===== src/rtl/hazard_ctrl.sv =====
// Pipeline hazard sequencer: stall/flush enables, ALU operand forwarding, multi-cycle EX hold.
// Outputs are combinational (latency 0); define HAZARD_PERF_EN for saturating stall/redirect counters.
module hazard_ctrl #(
  parameter int REG_AW     = 5,
  parameter int PC_W       = 16,
  parameter int MC_LATENCY = 4
) (
  input  logic              clk,
  input  logic              rst,
  input  logic [REG_AW-1:0] id_rn,
  input  logic [REG_AW-1:0] id_rm,
  input  logic              id_uses_rn,
  input  logic              id_uses_rm,
  input  logic [REG_AW-1:0] ex_rn,
  input  logic [REG_AW-1:0] ex_rm,
  input  logic [REG_AW-1:0] ex_rd,
  input  logic              ex_reg_write,
  input  logic              ex_mem_to_reg,
  input  logic              ex_multicycle,
  input  logic              ex_branch_taken,
  input  logic [PC_W-1:0]   ex_branch_target,
  input  logic [REG_AW-1:0] mem_rd,
  input  logic [REG_AW-1:0] wb_rd,
  input  logic              mem_reg_write,
  input  logic              wb_reg_write,
  output logic              stall_pc,
  output logic              stall_if_id,
  output logic              stall_id_ex,
  output logic              flush_if_id,
  output logic              flush_id_ex,
  output logic              flush_ex_mem,
  output logic [1:0]        fwd_a,
  output logic [1:0]        fwd_b,
  output logic              pc_redirect,
  output logic [PC_W-1:0]   pc_redirect_target,
`ifdef HAZARD_PERF_EN
  output logic [31:0]       perf_stall_cnt,
  output logic [31:0]       perf_flush_cnt,
`endif
  output logic              mc_done
);

  typedef enum logic {RUN = 1'b0, MC_WAIT = 1'b1} state_t;

  // Entry cycle is the first of MC_LATENCY occupancy cycles; cnt==0 marks the last.
  localparam logic [7:0] MC_RELOAD = (MC_LATENCY > 1) ? 8'(MC_LATENCY - 2) : 8'd0;
  localparam bit         MC_SINGLE = (MC_LATENCY == 1);

  state_t     state, state_nxt;
  logic [7:0] cnt, cnt_nxt;
  logic       load_use;

  assign load_use = ex_mem_to_reg & ex_reg_write &
                    ((id_uses_rn & (id_rn == ex_rd)) | (id_uses_rm & (id_rm == ex_rd)));

  always_comb begin
    state_nxt          = state;
    cnt_nxt            = cnt;
    stall_pc           = 1'b0;
    stall_if_id        = 1'b0;
    stall_id_ex        = 1'b0;
    flush_if_id        = 1'b0;
    flush_id_ex        = 1'b0;
    flush_ex_mem       = 1'b0;
    fwd_a              = 2'b00;
    fwd_b              = 2'b00;
    pc_redirect        = 1'b0;
    pc_redirect_target = '0;
    mc_done            = 1'b0;
    if (rst) begin
      pc_redirect_target = ex_branch_target;
      if (mem_reg_write && (mem_rd == ex_rn))     fwd_a = 2'b10;
      else if (wb_reg_write && (wb_rd == ex_rn))  fwd_a = 2'b01;
      if (mem_reg_write && (mem_rd == ex_rm))     fwd_b = 2'b10;
      else if (wb_reg_write && (wb_rd == ex_rm))  fwd_b = 2'b01;
      case (state)
        RUN: begin
          if (ex_branch_taken) begin
            pc_redirect = 1'b1;
            flush_if_id = 1'b1;
            flush_id_ex = 1'b1;
          end else if (ex_multicycle) begin
            if (MC_SINGLE) begin
              mc_done = 1'b1;
            end else begin
              stall_pc     = 1'b1;
              stall_if_id  = 1'b1;
              stall_id_ex  = 1'b1;
              flush_ex_mem = 1'b1;
              cnt_nxt      = MC_RELOAD;
              state_nxt    = MC_WAIT;
            end
          end else if (load_use) begin
            stall_pc    = 1'b1;
            stall_if_id = 1'b1;
            flush_id_ex = 1'b1;
          end
        end
        MC_WAIT: begin
          // EX is frozen here, so branch/load-use/multicycle inputs cannot carry new events.
          if (cnt != 8'd0) begin
            stall_pc     = 1'b1;
            stall_if_id  = 1'b1;
            stall_id_ex  = 1'b1;
            flush_ex_mem = 1'b1;
            cnt_nxt      = cnt - 8'd1;
          end else begin
            mc_done   = 1'b1;
            state_nxt = RUN;
          end
        end
        default: state_nxt = RUN;
      endcase
    end
  end

  always_ff @(posedge clk or negedge rst) begin
    if (!rst) begin
      state <= RUN;
      cnt   <= 8'd0;
    end else begin
      state <= state_nxt;
      cnt   <= cnt_nxt;
    end
  end

`ifdef HAZARD_PERF_EN
  always_ff @(posedge clk or negedge rst) begin
    if (!rst) begin
      perf_stall_cnt <= 32'd0;
      perf_flush_cnt <= 32'd0;
    end else begin
      if (stall_pc && (perf_stall_cnt != 32'hFFFF_FFFF))
        perf_stall_cnt <= perf_stall_cnt + 32'd1;
      if (pc_redirect && (perf_flush_cnt != 32'hFFFF_FFFF))
        perf_flush_cnt <= perf_flush_cnt + 32'd1;
    end
  end
`endif

endmodule


===== config.mk =====
export PLATFORM = asap7
export DESIGN_NAME = hazard_ctrl
export DESIGN_NICKNAME = d
export VERILOG_FILES = /design/src/rtl/hazard_ctrl.sv
export SDC_FILE = /design/constraint.sdc
export NUM_CORES = 1
export LEC_CHECK = 0
export BUFFER_PORTS_ARGS = -buffer_cell BUFx2_ASAP7_75t_R
export CAP_MARGIN = 20
export CORE_MARGIN = 1
export CORE_UTILIZATION = 40
export CORNER = TC
export DETAILED_ROUTE_END_ITERATION = 7
export PLACE_DENSITY = 0.75
export SLEW_MARGIN = 20
export SYNTH_ARGS = -nofsm -noshare
export SYNTH_HDL_FRONTEND = slang
export SYNTH_SLANG_ARGS = --single-unit

===== constraint.sdc =====
# times in ps, capacitances in fF
create_clock -name clk -period 830 [get_ports clk]
set_input_delay 166 -clock clk [delete_from_list [all_inputs] [get_ports clk]]
set_output_delay 166 -clock clk [all_outputs]
set_load 3 [all_outputs]

; Word level (Yosys, flattened, before mapping)
; Cells that the tools add are included.
[word_totals]
regBits = 9
input_bits = 61
[classes]
reduce_logical = 6
eq_ne = 9
n_addsub = 1
bitwise = 6
mux = 31
[ops]
columns = op, count
row1 = == test 5 bit, 6
row2 = 2-to-1 mux 8 bit, 3
row3 = 2-to-1 mux 1 bit, 20
row4 = 2-to-1 mux 16 bit, 1
row5 = case mux 8 bit (2 select lines), 1
row6 = 2-to-1 mux 2 bit, 4
row7 = nonzero test 8 bit, 1
row8 = subtractor 8 x 1 -> 8 bit (second input constant), 1
row9 = AND 1 bit, 4
row10 = logical AND 1 bit, 4
row11 = inequality test 2 bit (second input constant), 2
row12 = case mux 1 bit (2 select lines), 2
row13 = AND reduction 4 bit, 1
row14 = inequality test 2 x 1 -> 1 bit (second input constant), 1
row15 = NOT 1 bit, 1
row16 = OR 1 bit, 1

; Longest topological paths before layout
; Gate-level depths: netlist (run 1).
[logic_depth]
depth_word = 9
ltp_mapped = 6
mapped_depth_nobuf = 6

; Worst setup path before layout (run 1)
; Ideal clock, no wire load.
[synth_path]
path_type = input -> output
start = input id_rm[2]
end = output stall_pc
t_arrival_ps = 334.4
path_slack_ps = 329.6
path_stages = 6
required_time_ps = 664.0
path_buffers = 1
cell_sequence = XNOR2x2 > AND4x1 > AND5x1 > AO21x1 > OA21x2 > BUFx2
[synth_between]
elab_chain_len = 9
[synth_lines]
columns = item, line_no
row1 = from (decl), 11  ; input logic [REG_AW-1:0] id_rm,
row2 = == test 5 bit, 54  ; ((id_uses_rn & (id_rn == ex_rd)) | (id_uses_rm & (id_rm == ex_rd)));
row3 = AND 1 bit, 54
row4 = OR 1 bit, 54
row5 = AND 1 bit, 53  ; assign load_use = ex_mem_to_reg & ex_reg_write &
row6 = 2-to-1 mux 1 bit (3 in series), -
row7 = case mux 1 bit (2 select lines), -
row8 = 2-to-1 mux 1 bit, -
row9 = to (decl), 26  ; output logic stall_pc,
; No other way between the ends.

; Worst setup path in the final report (run 1)
[layout_path]
start = input rst
end = output flush_ex_mem
[layout_between]
elab_chain_len = 1
[layout_lines]
columns = item, line_no
row1 = from (decl), 9  ; input logic rst,
row2 = 2-to-1 mux 1 bit, 70  ; if (rst) begin
row3 = to (decl), 31  ; output logic flush_ex_mem,
; No other way between the ends.

==> impl_metrics.toml, run 1 <==
[worst_setup_path]
cp.arrival_ps = 405
cp-end-kind = "output port"
reg2reg_from = "state"
path_max_fanout = 34
reg2reg_setup_slack_ps = 551
startpoint_type = "input port"
worstPathRequired_ps = 664
r2r.worst_path.cells = 6
worst_r2r_endpoint = "cnt[6]"
startpoint = "rst"
critPathCapture = "flush_ex_mem"
path_class = "input port to output port"

[place]
place_area_um2 = 24.4
place_congestion = 0.522
pre_cts_ws_ps = 261
io_buffers = 88
dpl.hpwl_um = 359

[floorplanning]
io_pins = 89
initial_core_util_pct = 41.8
fp.dieW_um = 8.45
rows = 23
coreArea_um2 = 39.9
dieArea_um2 = 71.5
die_h_um = 8.45

[power_and_ir_drop]
combPwrFrac_pct = 59.7
switching_power_w = 0.0000326
clkPwrFrac_pct = 11.2
netSwitchingFraction_pct = 39.6
total_power_w = 0.0000824
seq_power_share_pct = 29.1
intPower_w = 0.0000497
peakVddDrop_uv = 1040
leakage_nw = 19.2
p_per_area_nw_per_um2 = 3340

[routing]
vias_per_cell = 5.63
first_pass_iters = 3
final_antenna_net_count = 0
routed_wl_um = 401
wl_per_cell_um = 1.49
vias = 1515
drt-initial-drc-count = 15
drc = 0

[cts]
post-cts-setup-buffers = 0
cts_resized = 0
clk_latency_ps = 39
clockBufferDepth = 2
postCtsHoldBufs = 0
cts_inserted_buffers = 3
cts-root-buf = "BUFx2"
clk_pin_slew_worst_paths_ps = 17
htreeDepth = 1
cts_tree = "built"
cts.sinks = 9

[cells_and_area]
utilization_pct = 61.9
syn2layout_area_growth_pct = 48.2
diodes = 0
fillerInstances = 235
drive_gt1_share_pct = 71.7
fin_area_um2 = 24.7
final_net_count = 285

[logic_synthesis]
syn_area_um2 = 16.7
ys_types = 25
ys_seq_elements = 9
ys_seq_area_share_pct = 20.5
synth_area_leaders = "XNOR2x2 28%, DFFASRHQNx1 20%, AND2x2 10%"
ys_warn_count = 1
syn_inst = 128
synth_top_cell_by_area = "XNOR2x2"
postSynthAreaPerCell_um2 = 0.130
async_flop_share_pct = 100
synth_top_area_share_pct = 27.9
synth_ff_type = "DFFASRHQNx1"

[flow_run]
maxCapViolations = 0

[worst_hold_path]
hold_path.class = "flip-flop to flip-flop"

[timing]
setup-tns-final_ps = 0
rsz0062_at_grt = "false"
min_period_ps = 571
clock_skew_ps = 2.40
final.period_utilization_pct = 68.8
setup_slack_ps = 259
worstMarginPinSlew_ps = 112
slew_violations = 0
fmax_ghz = 1.75
report.final.hold_viol_count = 0
slew_headroom_pct = 65.0
setup_violations = 0

[run_status]
status = "completed"

[global_route]
busiest_layer = "M3"
grt_max_degree = 35
track_usage_pct = 7.12
grt_first_pass_wirelength_um = 645
grt_util_m3_pct = 14.6
grtUsagem2_pct = 11.8
gr-total-overflow = 0
m4_usage_pct = 3.12
grt_pass1_vias = 1643
[cells in the final DEF, fill, tap and decap left out]
| master | Yosys | routed |
|---|---|---|
| AO22x1 | 1 | 1 |
| AO21x1 | 6 | 6 |
| INVx4 | 1 | 1 |
| AO21x2 | 3 | 3 |
| AND4x1 | 8 | 8 |
| BUFx2 | 5 | 92 |
| AND5x2 | 2 | 2 |
| NOR3x2 | 1 | 1 |
| NOR2x2 | 1 | 1 |
| NAND2x1 | 1 | 1 |
| AND2x2 | 20 | 20 |
| AOI21x1 | 4 | 4 |
| XOR2x2 | 1 | 1 |
| NOR2x1 | 2 | 2 |
| INVx1 | 11 | 11 |
| OA211x2 | 1 | 1 |
| OR3x1 | 3 | 3 |
| XNOR2x2 | 29 | 29 |
| OR3x2 | 1 | 1 |
| DFFASRHQNx1 | 9 | 9 |
| AND4x2 | 1 | 1 |
| AND3x1 | 6 | 6 |
| TIEHIx1 | 1 | 9 |
| AND5x1 | 3 | 3 |
| OA21x2 | 7 | 7 |
[cell families (layout without fill, tap and decap cells)]
group,after synthesis,count (layout),share of synthesized area (%)
other cells,1,9,0.262
simple gates,49,49,31.2
buf+inv,17,104,5.60
xor+xnor,30,30,28.9
compound gates,22,22,13.6
flops,9,9,20.5
[cells in the mapped netlist, types with 2 or more instances]
cell	number
XNOR2x2	29
AND2x2	20
INVx1	11
DFFASRHQNx1	9
AND4x1	8
OA21x2	7
AND3x1	6
AO21x1	6
BUFx2	5
AOI21x1	4
AND5x1	3
AO21x2	3
OR3x1	3
AND5x2	2
NOR2x1	2
[routing by layer]
layer / vias up / wire length, um / share of wire, %
M6: 0 / 0 / 0
M1: 613 / - / -
M5: 0 / 60 / 15
M2: 728 / 119 / 30
M4: 60 / 43 / 11
M7: - / 0 / 0
M3: 114 / 177 / 44
[worst min-delay path by stage]
stage / startpoint / endpoint / slack (ps) / cells after the start
global placement: cnt[7] / cnt[7] / 68 / 1
CTS: cnt[7] / cnt[7] / 68 / 1
floorplan: cnt[7] / cnt[7] / 65 / 1
global route: cnt[7] / cnt[7] / 70 / 1
finish: cnt[7] / cnt[7] / 69 / 1
detailed placement: cnt[7] / cnt[7] / 69 / 1
[power by group through the flow]
stage          Sequential [W]  Combinational, W   Clock [W]
2_1_floorplan       0.0000235         0.0000377           0
3_3_place_gp        0.0000243         0.0000489           0
3_5_place_dp        0.0000243         0.0000491           0
4_1_cts             0.0000240         0.0000494  0.00000942
5_1_grt             0.0000245         0.0000514  0.00000993
6_report            0.0000240         0.0000492  0.00000920
[critical path: stages]
cell    delay [ps]
BUFx2           56
INVx1           51
AO21x1          39
OR3x2           47
INVx4           16
BUFx2           26
[final cells by class]
type                            count  area [um^2]  area share [%]
Tap cell                           46         1.34            5.43
Timing Repair Buffer               88         6.42            26.0
Multi-Input combinational cell    101         12.3            49.7
Clock buffer                        4        0.292            1.18
Inverter                           12        0.569            2.30
Sequential cell                     9         3.41            13.8
Tie cell                            9        0.394            1.59
[flip-flops by register name, indices dropped and copies added (netlist names)]
name / count
cnt: 8
state: 1
[per-stage QoR]
step,std cells,hold slack (ps)
5_1_grt,269,70.3
3_3_place_gp,265,68.1
2_1_floorplan,136,65.5
4_1_cts,269,68.2
6_report,269,68.7
3_5_place_dp,265,69.0
Note: power is estimated with default switching activity, not from simulation.
==> inputs of run 2 (changes only) <==
==> constraint.sdc (replaced) <==
# times in ps, capacitances in fF
create_clock -name clk -period 590 [get_ports clk]
set_input_delay 118 -clock clk [delete_from_list [all_inputs] [get_ports clk]]
set_output_delay 118 -clock clk [all_outputs]
set_load 3 [all_outputs]
==> impl_metrics.toml, run 2 (synthesis gave the netlist of run 1 again) <==
[run_status]
status = "completed"

[place]
place_congestion = 0.519
dpl.hpwl_um = 344
io_buffers = 88
place_area_um2 = 24.5
dp_cells = 266

[global_route]
grt_pass1_vias = 1561
grt_max_degree = 34
track_usage_pct = 6.83
gr-total-overflow = 0
grt_first_pass_wirelength_um = 617

[floorplanning]
die_h_um = 8.45
coreArea_um2 = 39.9
rows = 23
io_pins = 89
dieArea_um2 = 71.5
initial_core_util_pct = 41.8
fp.dieW_um = 8.45

[worst_setup_path]
path_max_fanout = 2
worstPathBufferInverterCount = 2
worstPathCellList = "BUFx2, XNOR2x2, AND4x1, AND5x1, AO21x1, OA21x2, BUFx2"
reg2reg_setup_slack_ps = 311
critical_path.top_delay_family = "simple AND/OR/NAND/NOR gates"
path_class = "input port to output port"
r2r.worst_path.cells = 6
cp-end-kind = "output port"
cp.arrival_ps = 301
cpMostUsedCell = "BUFx2"
worst_r2r_endpoint = "cnt[5]"
startpoint_type = "input port"
worstPathRequired_ps = 472
reg2reg_from = "state"
slowest_delay_ps = 41
crit_slowest_cell = "AND5x1"

[power_and_ir_drop]
peakVddDrop_uv = 1590
p_per_area_nw_per_um2 = 4680
leakage_nw = 19.3

[worst_hold_path]
hold_path.class = "flip-flop to flip-flop"
min_to = "cnt[7]"
hp-start = "cnt[7]"
hold_path_depth = 1

[routing]
wl_per_cell_um = 1.41
wirelength_m2_um = 122
final_antenna_net_count = 0
vias_per_cell = 5.44
first_pass_iters = 2
routed_wl_um = 382
wl_m3_um = 149
vias = 1469
drt-initial-drc-count = 9
wl_m4_um = 46
drc = 0

[cts]
clockBufferDepth = 2
post-cts-setup-buffers = 0
cts.sinks = 9
htreeDepth = 1
clk_latency_ps = 39
postCtsHoldBufs = 0
cts_inserted_buffers = 3
cts-root-buf = "BUFx2"
clk_pin_slew_worst_paths_ps = 18
cts_tree = "built"
cts_resized = 0

[cells_and_area]
syn2layout_area_growth_pct = 48.7
utilization_pct = 62.1
drive_gt1_share_pct = 71.9
final_net_count = 286
diodes = 0
top_regs = "cnt: 8 flops, state: 1 flops"
largest_reg_flops = 8
fin_cells = 270
fin_area_um2 = 24.8
top_register = "cnt"
fillerInstances = 233
final_common_cell = "BUFx2"
most-common-layout-cells = "92 x BUFx2, 29 x XNOR2x2, 20 x AND2x2"

[timing]
slew_headroom_pct = 76.0
final.period_utilization_pct = 71.0
setup-tns-final_ps = 0
clock_skew_ps = 2.19
worstMarginPinSlew_ps = 76.9
fmax_ghz = 2.39
rsz0062_at_grt = "false"
min_period_ps = 419
report.final.hold_viol_count = 0
slew_violations = 0
setup_violations = 0

[flow_run]
maxCapViolations = 0
-- run 2: final cells by class --
| class | count | area (um^2) | share of cell area (%) |
|---|---|---|---|
| well taps | 46 | 1.34 | 5.41 |
| tie cells | 9 | 0.394 | 1.59 |
| inverters | 12 | 0.569 | 2.29 |
| flip-flops and latches | 9 | 3.41 | 13.8 |
| clock buffers | 4 | 0.292 | 1.18 |
| multi-input cells | 101 | 12.3 | 49.5 |
| repair buffers | 89 | 6.50 | 26.2 |
-- run 2: how the worst max path moves through the flow --
stage | slack [ps] | cells past startpoint | startpoint | to
6_report | 171 | 7 | ex_rd[2] | stall_if_id
2_1_floorplan | 186 | 6 | id_rm[2] | stall_pc
5_1_grt | 162 | 5 | state | flush_ex_mem
3_5_place_dp | 171 | 7 | ex_rd[2] | stall_pc
3_3_place_gp | 172 | 7 | ex_rd[2] | stall_if_id
4_1_cts | 171 | 7 | ex_rd[2] | stall_pc
-- run 2: stage by stage --
step / hold WS [ps] / power (W) / setup WS, ps
after floorplan: 65.5 / 0.0000861 / 186
after global placement: 68.2 / 0.000103 / 172
after detailed placement: 68.5 / 0.000103 / 171
after CTS: 67.7 / 0.000117 / 171
after global routing: 69.0 / 0.000121 / 162
final: 66.9 / 0.000116 / 171
-- run 2: power breakdown --
part,switching [W],internal [W],total (W)
Sequential,0.00000936,0.0000244,0.0000338
Clock,0.00000647,0.00000685,0.0000133
Combinational,0.0000300,0.0000388,0.0000688
Total,0.0000458,0.0000701,0.000116
-- run 2: per-layer routing --
| layer | GRT usage (%) | up-vias | share of wire [%] |
|---|---|---|---|
| M7 | 0 | - | 0 |
| M6 | 0 | 0 | 0 |
| M5 | 5.99 | 0 | 16 |
| M4 | 3.30 | 61 | 12 |
| M3 | 12.0 | 112 | 39 |
| M2 | 12.8 | 681 | 32 |
| M1 | - | 615 | - |
==> inputs of run 3 (changes only) <==
==> constraint.sdc (replaced) <==
# times in ps, capacitances in fF
create_clock -name clk -period 430 [get_ports clk]
set_input_delay 86 -clock clk [delete_from_list [all_inputs] [get_ports clk]]
set_output_delay 86 -clock clk [all_outputs]
set_load 3 [all_outputs]
==> impl_metrics.toml, run 3 (synthesis gave the netlist of run 1 again) <==
[run_status]
status = "completed"

[floorplanning]
coreArea_um2 = 39.9
fp.dieW_um = 8.45
die_h_um = 8.45
rows = 23
dieArea_um2 = 71.5
initial_core_util_pct = 41.8
io_pins = 89

[place]
place_area_um2 = 24.5
io_buffers = 88
dpl.hpwl_um = 367
place_congestion = 0.507

[timing]
slew_violations = 0
setup_violations = 0
clock_skew_ps = 2.62
final.period_utilization_pct = 89.1
rsz0062_at_grt = "false"
fmax_ghz = 2.61
slew_headroom_pct = 76.5
min_period_ps = 383
setup-tns-final_ps = 0
report.final.hold_viol_count = 0
worstMarginPinSlew_ps = 75.0

[worst_setup_path]
cp-end-kind = "output port"
cp.arrival_ps = 297
reg2reg_setup_slack_ps = 155
worstPathRequired_ps = 344
crit_slowest_cell = "DFFASRHQNx1"
slowest_delay_ps = 89
worstPathBufferInverterCount = 3
path_max_fanout = 7
path_class = "flip-flop to output port"
worstPathCellList = "INVx1, NOR2x1, OR3x2, INVx4, BUFx2"
startpoint_type = "flip-flop"
critical_path.top_delay_family = "flip-flops"

[cells_and_area]
diodes = 0
syn2layout_area_growth_pct = 48.7
drive_gt1_share_pct = 71.9
final_common_cell = "BUFx2"
multi_input_area_um2 = 12.3
final_net_count = 286
top_regs = "cnt: 8 flops, state: 1 flops"
fin_area_um2 = 24.8
largest_reg_flops = 8
seqCellArea_um2 = 3.41
top_register = "cnt"
most-common-layout-cells = "92 x BUFx2, 29 x XNOR2x2, 20 x AND2x2"
fillerInstances = 246

[cts]
cts.sinks = 9
postCtsHoldBufs = 0
cts_inserted_buffers = 3
post-cts-setup-buffers = 0
clk_pin_slew_worst_paths_ps = 19
htreeDepth = 1
cts-root-buf = "BUFx2"
clockBufferDepth = 2
clk_latency_ps = 39
cts_tree = "built"
cts_resized = 0

[routing]
drc = 0
routed_wl_um = 399
vias_per_cell = 5.57
drt-initial-drc-count = 5
final_antenna_net_count = 0
wl_per_cell_um = 1.48
vias = 1504
first_pass_iters = 2

[global_route]
gr-total-overflow = 0
grt_max_degree = 34
grt_pass1_vias = 1594
track_usage_pct = 7.06
grt_first_pass_wirelength_um = 643

[power_and_ir_drop]
clkPwrFrac_pct = 11.5
seq_power_share_pct = 29.2
intPower_w = 0.0000961
peakVddDrop_uv = 2250
netSwitchingFraction_pct = 39.4
p_per_area_nw_per_um2 = 6400
combPwrFrac_pct = 59.3
switching_power_w = 0.0000625
leakage_nw = 19.3

[flow_run]
maxCapViolations = 0

[worst_hold_path]
hold_path.class = "input port to async pin"
-- run 3: cell counts in the layout (fill, tap and decap cells not counted) --
Identical to the previous run, type by type.
-- run 3: power by group through the flow --
stage / registers (W) / clock network, W / logic [W]
2_1_floorplan: 0.0000454 / 0 / 0.0000728
4_1_cts: 0.0000465 / 0.0000187 / 0.0000946
5_1_grt: 0.0000473 / 0.0000194 / 0.0000986
6_report: 0.0000463 / 0.0000183 / 0.0000941
3_3_place_gp: 0.0000469 / 0 / 0.0000937
3_5_place_dp: 0.0000469 / 0 / 0.0000946
-- run 3: stage by stage --
step | util [%] | std cells | worst slack (ps) | hold slack [ps] | power, W
global route | 62.1 | 270 | 35.7 | 67.6 | 0.000165
detailed placement | 61.4 | 266 | 72.6 | 69.6 | 0.000142
global placement | 61.4 | 266 | 75.6 | 68.8 | 0.000141
floorplan | - | 136 | 89.6 | 64.8 | 0.000118
CTS | 62.1 | 270 | 45.3 | 66.2 | 0.000160
finish | 62.1 | 270 | 46.8 | 66.3 | 0.000159
-- run 3: layout make-up --
| class | count | area share [%] |
|---|---|---|
| multi-input cells | 101 | 49.5 |
| tie cells | 9 | 1.59 |
| flip-flops and latches | 9 | 13.8 |
| clock buffers | 4 | 1.18 |
| well taps | 46 | 5.41 |
| inverters | 12 | 2.29 |
| repair buffers | 89 | 26.2 |
-- run 3: final timing paths --
check | startpoint | to | cells past startpoint
min in group clk | cnt[7] | cnt[7] | 1
worst max-delay path | state | flush_ex_mem | 5
worst min-delay path | rst | cnt[5] | 2
max in group asynchronous | rst | cnt[1] | 2
worst min register to register | cnt[7] | cnt[7] | 1
worst max register to register | state | cnt[5] | 6
-- run 3: layer usage --
layer	vias to the layer above	track usage (%)	routed length, um
M1	615	-	-
M4	61	3.00	46
M2	715	12.6	119
M5	0	5.17	56
M7	-	0	0
M3	113	14.1	178
M6	0	0	0
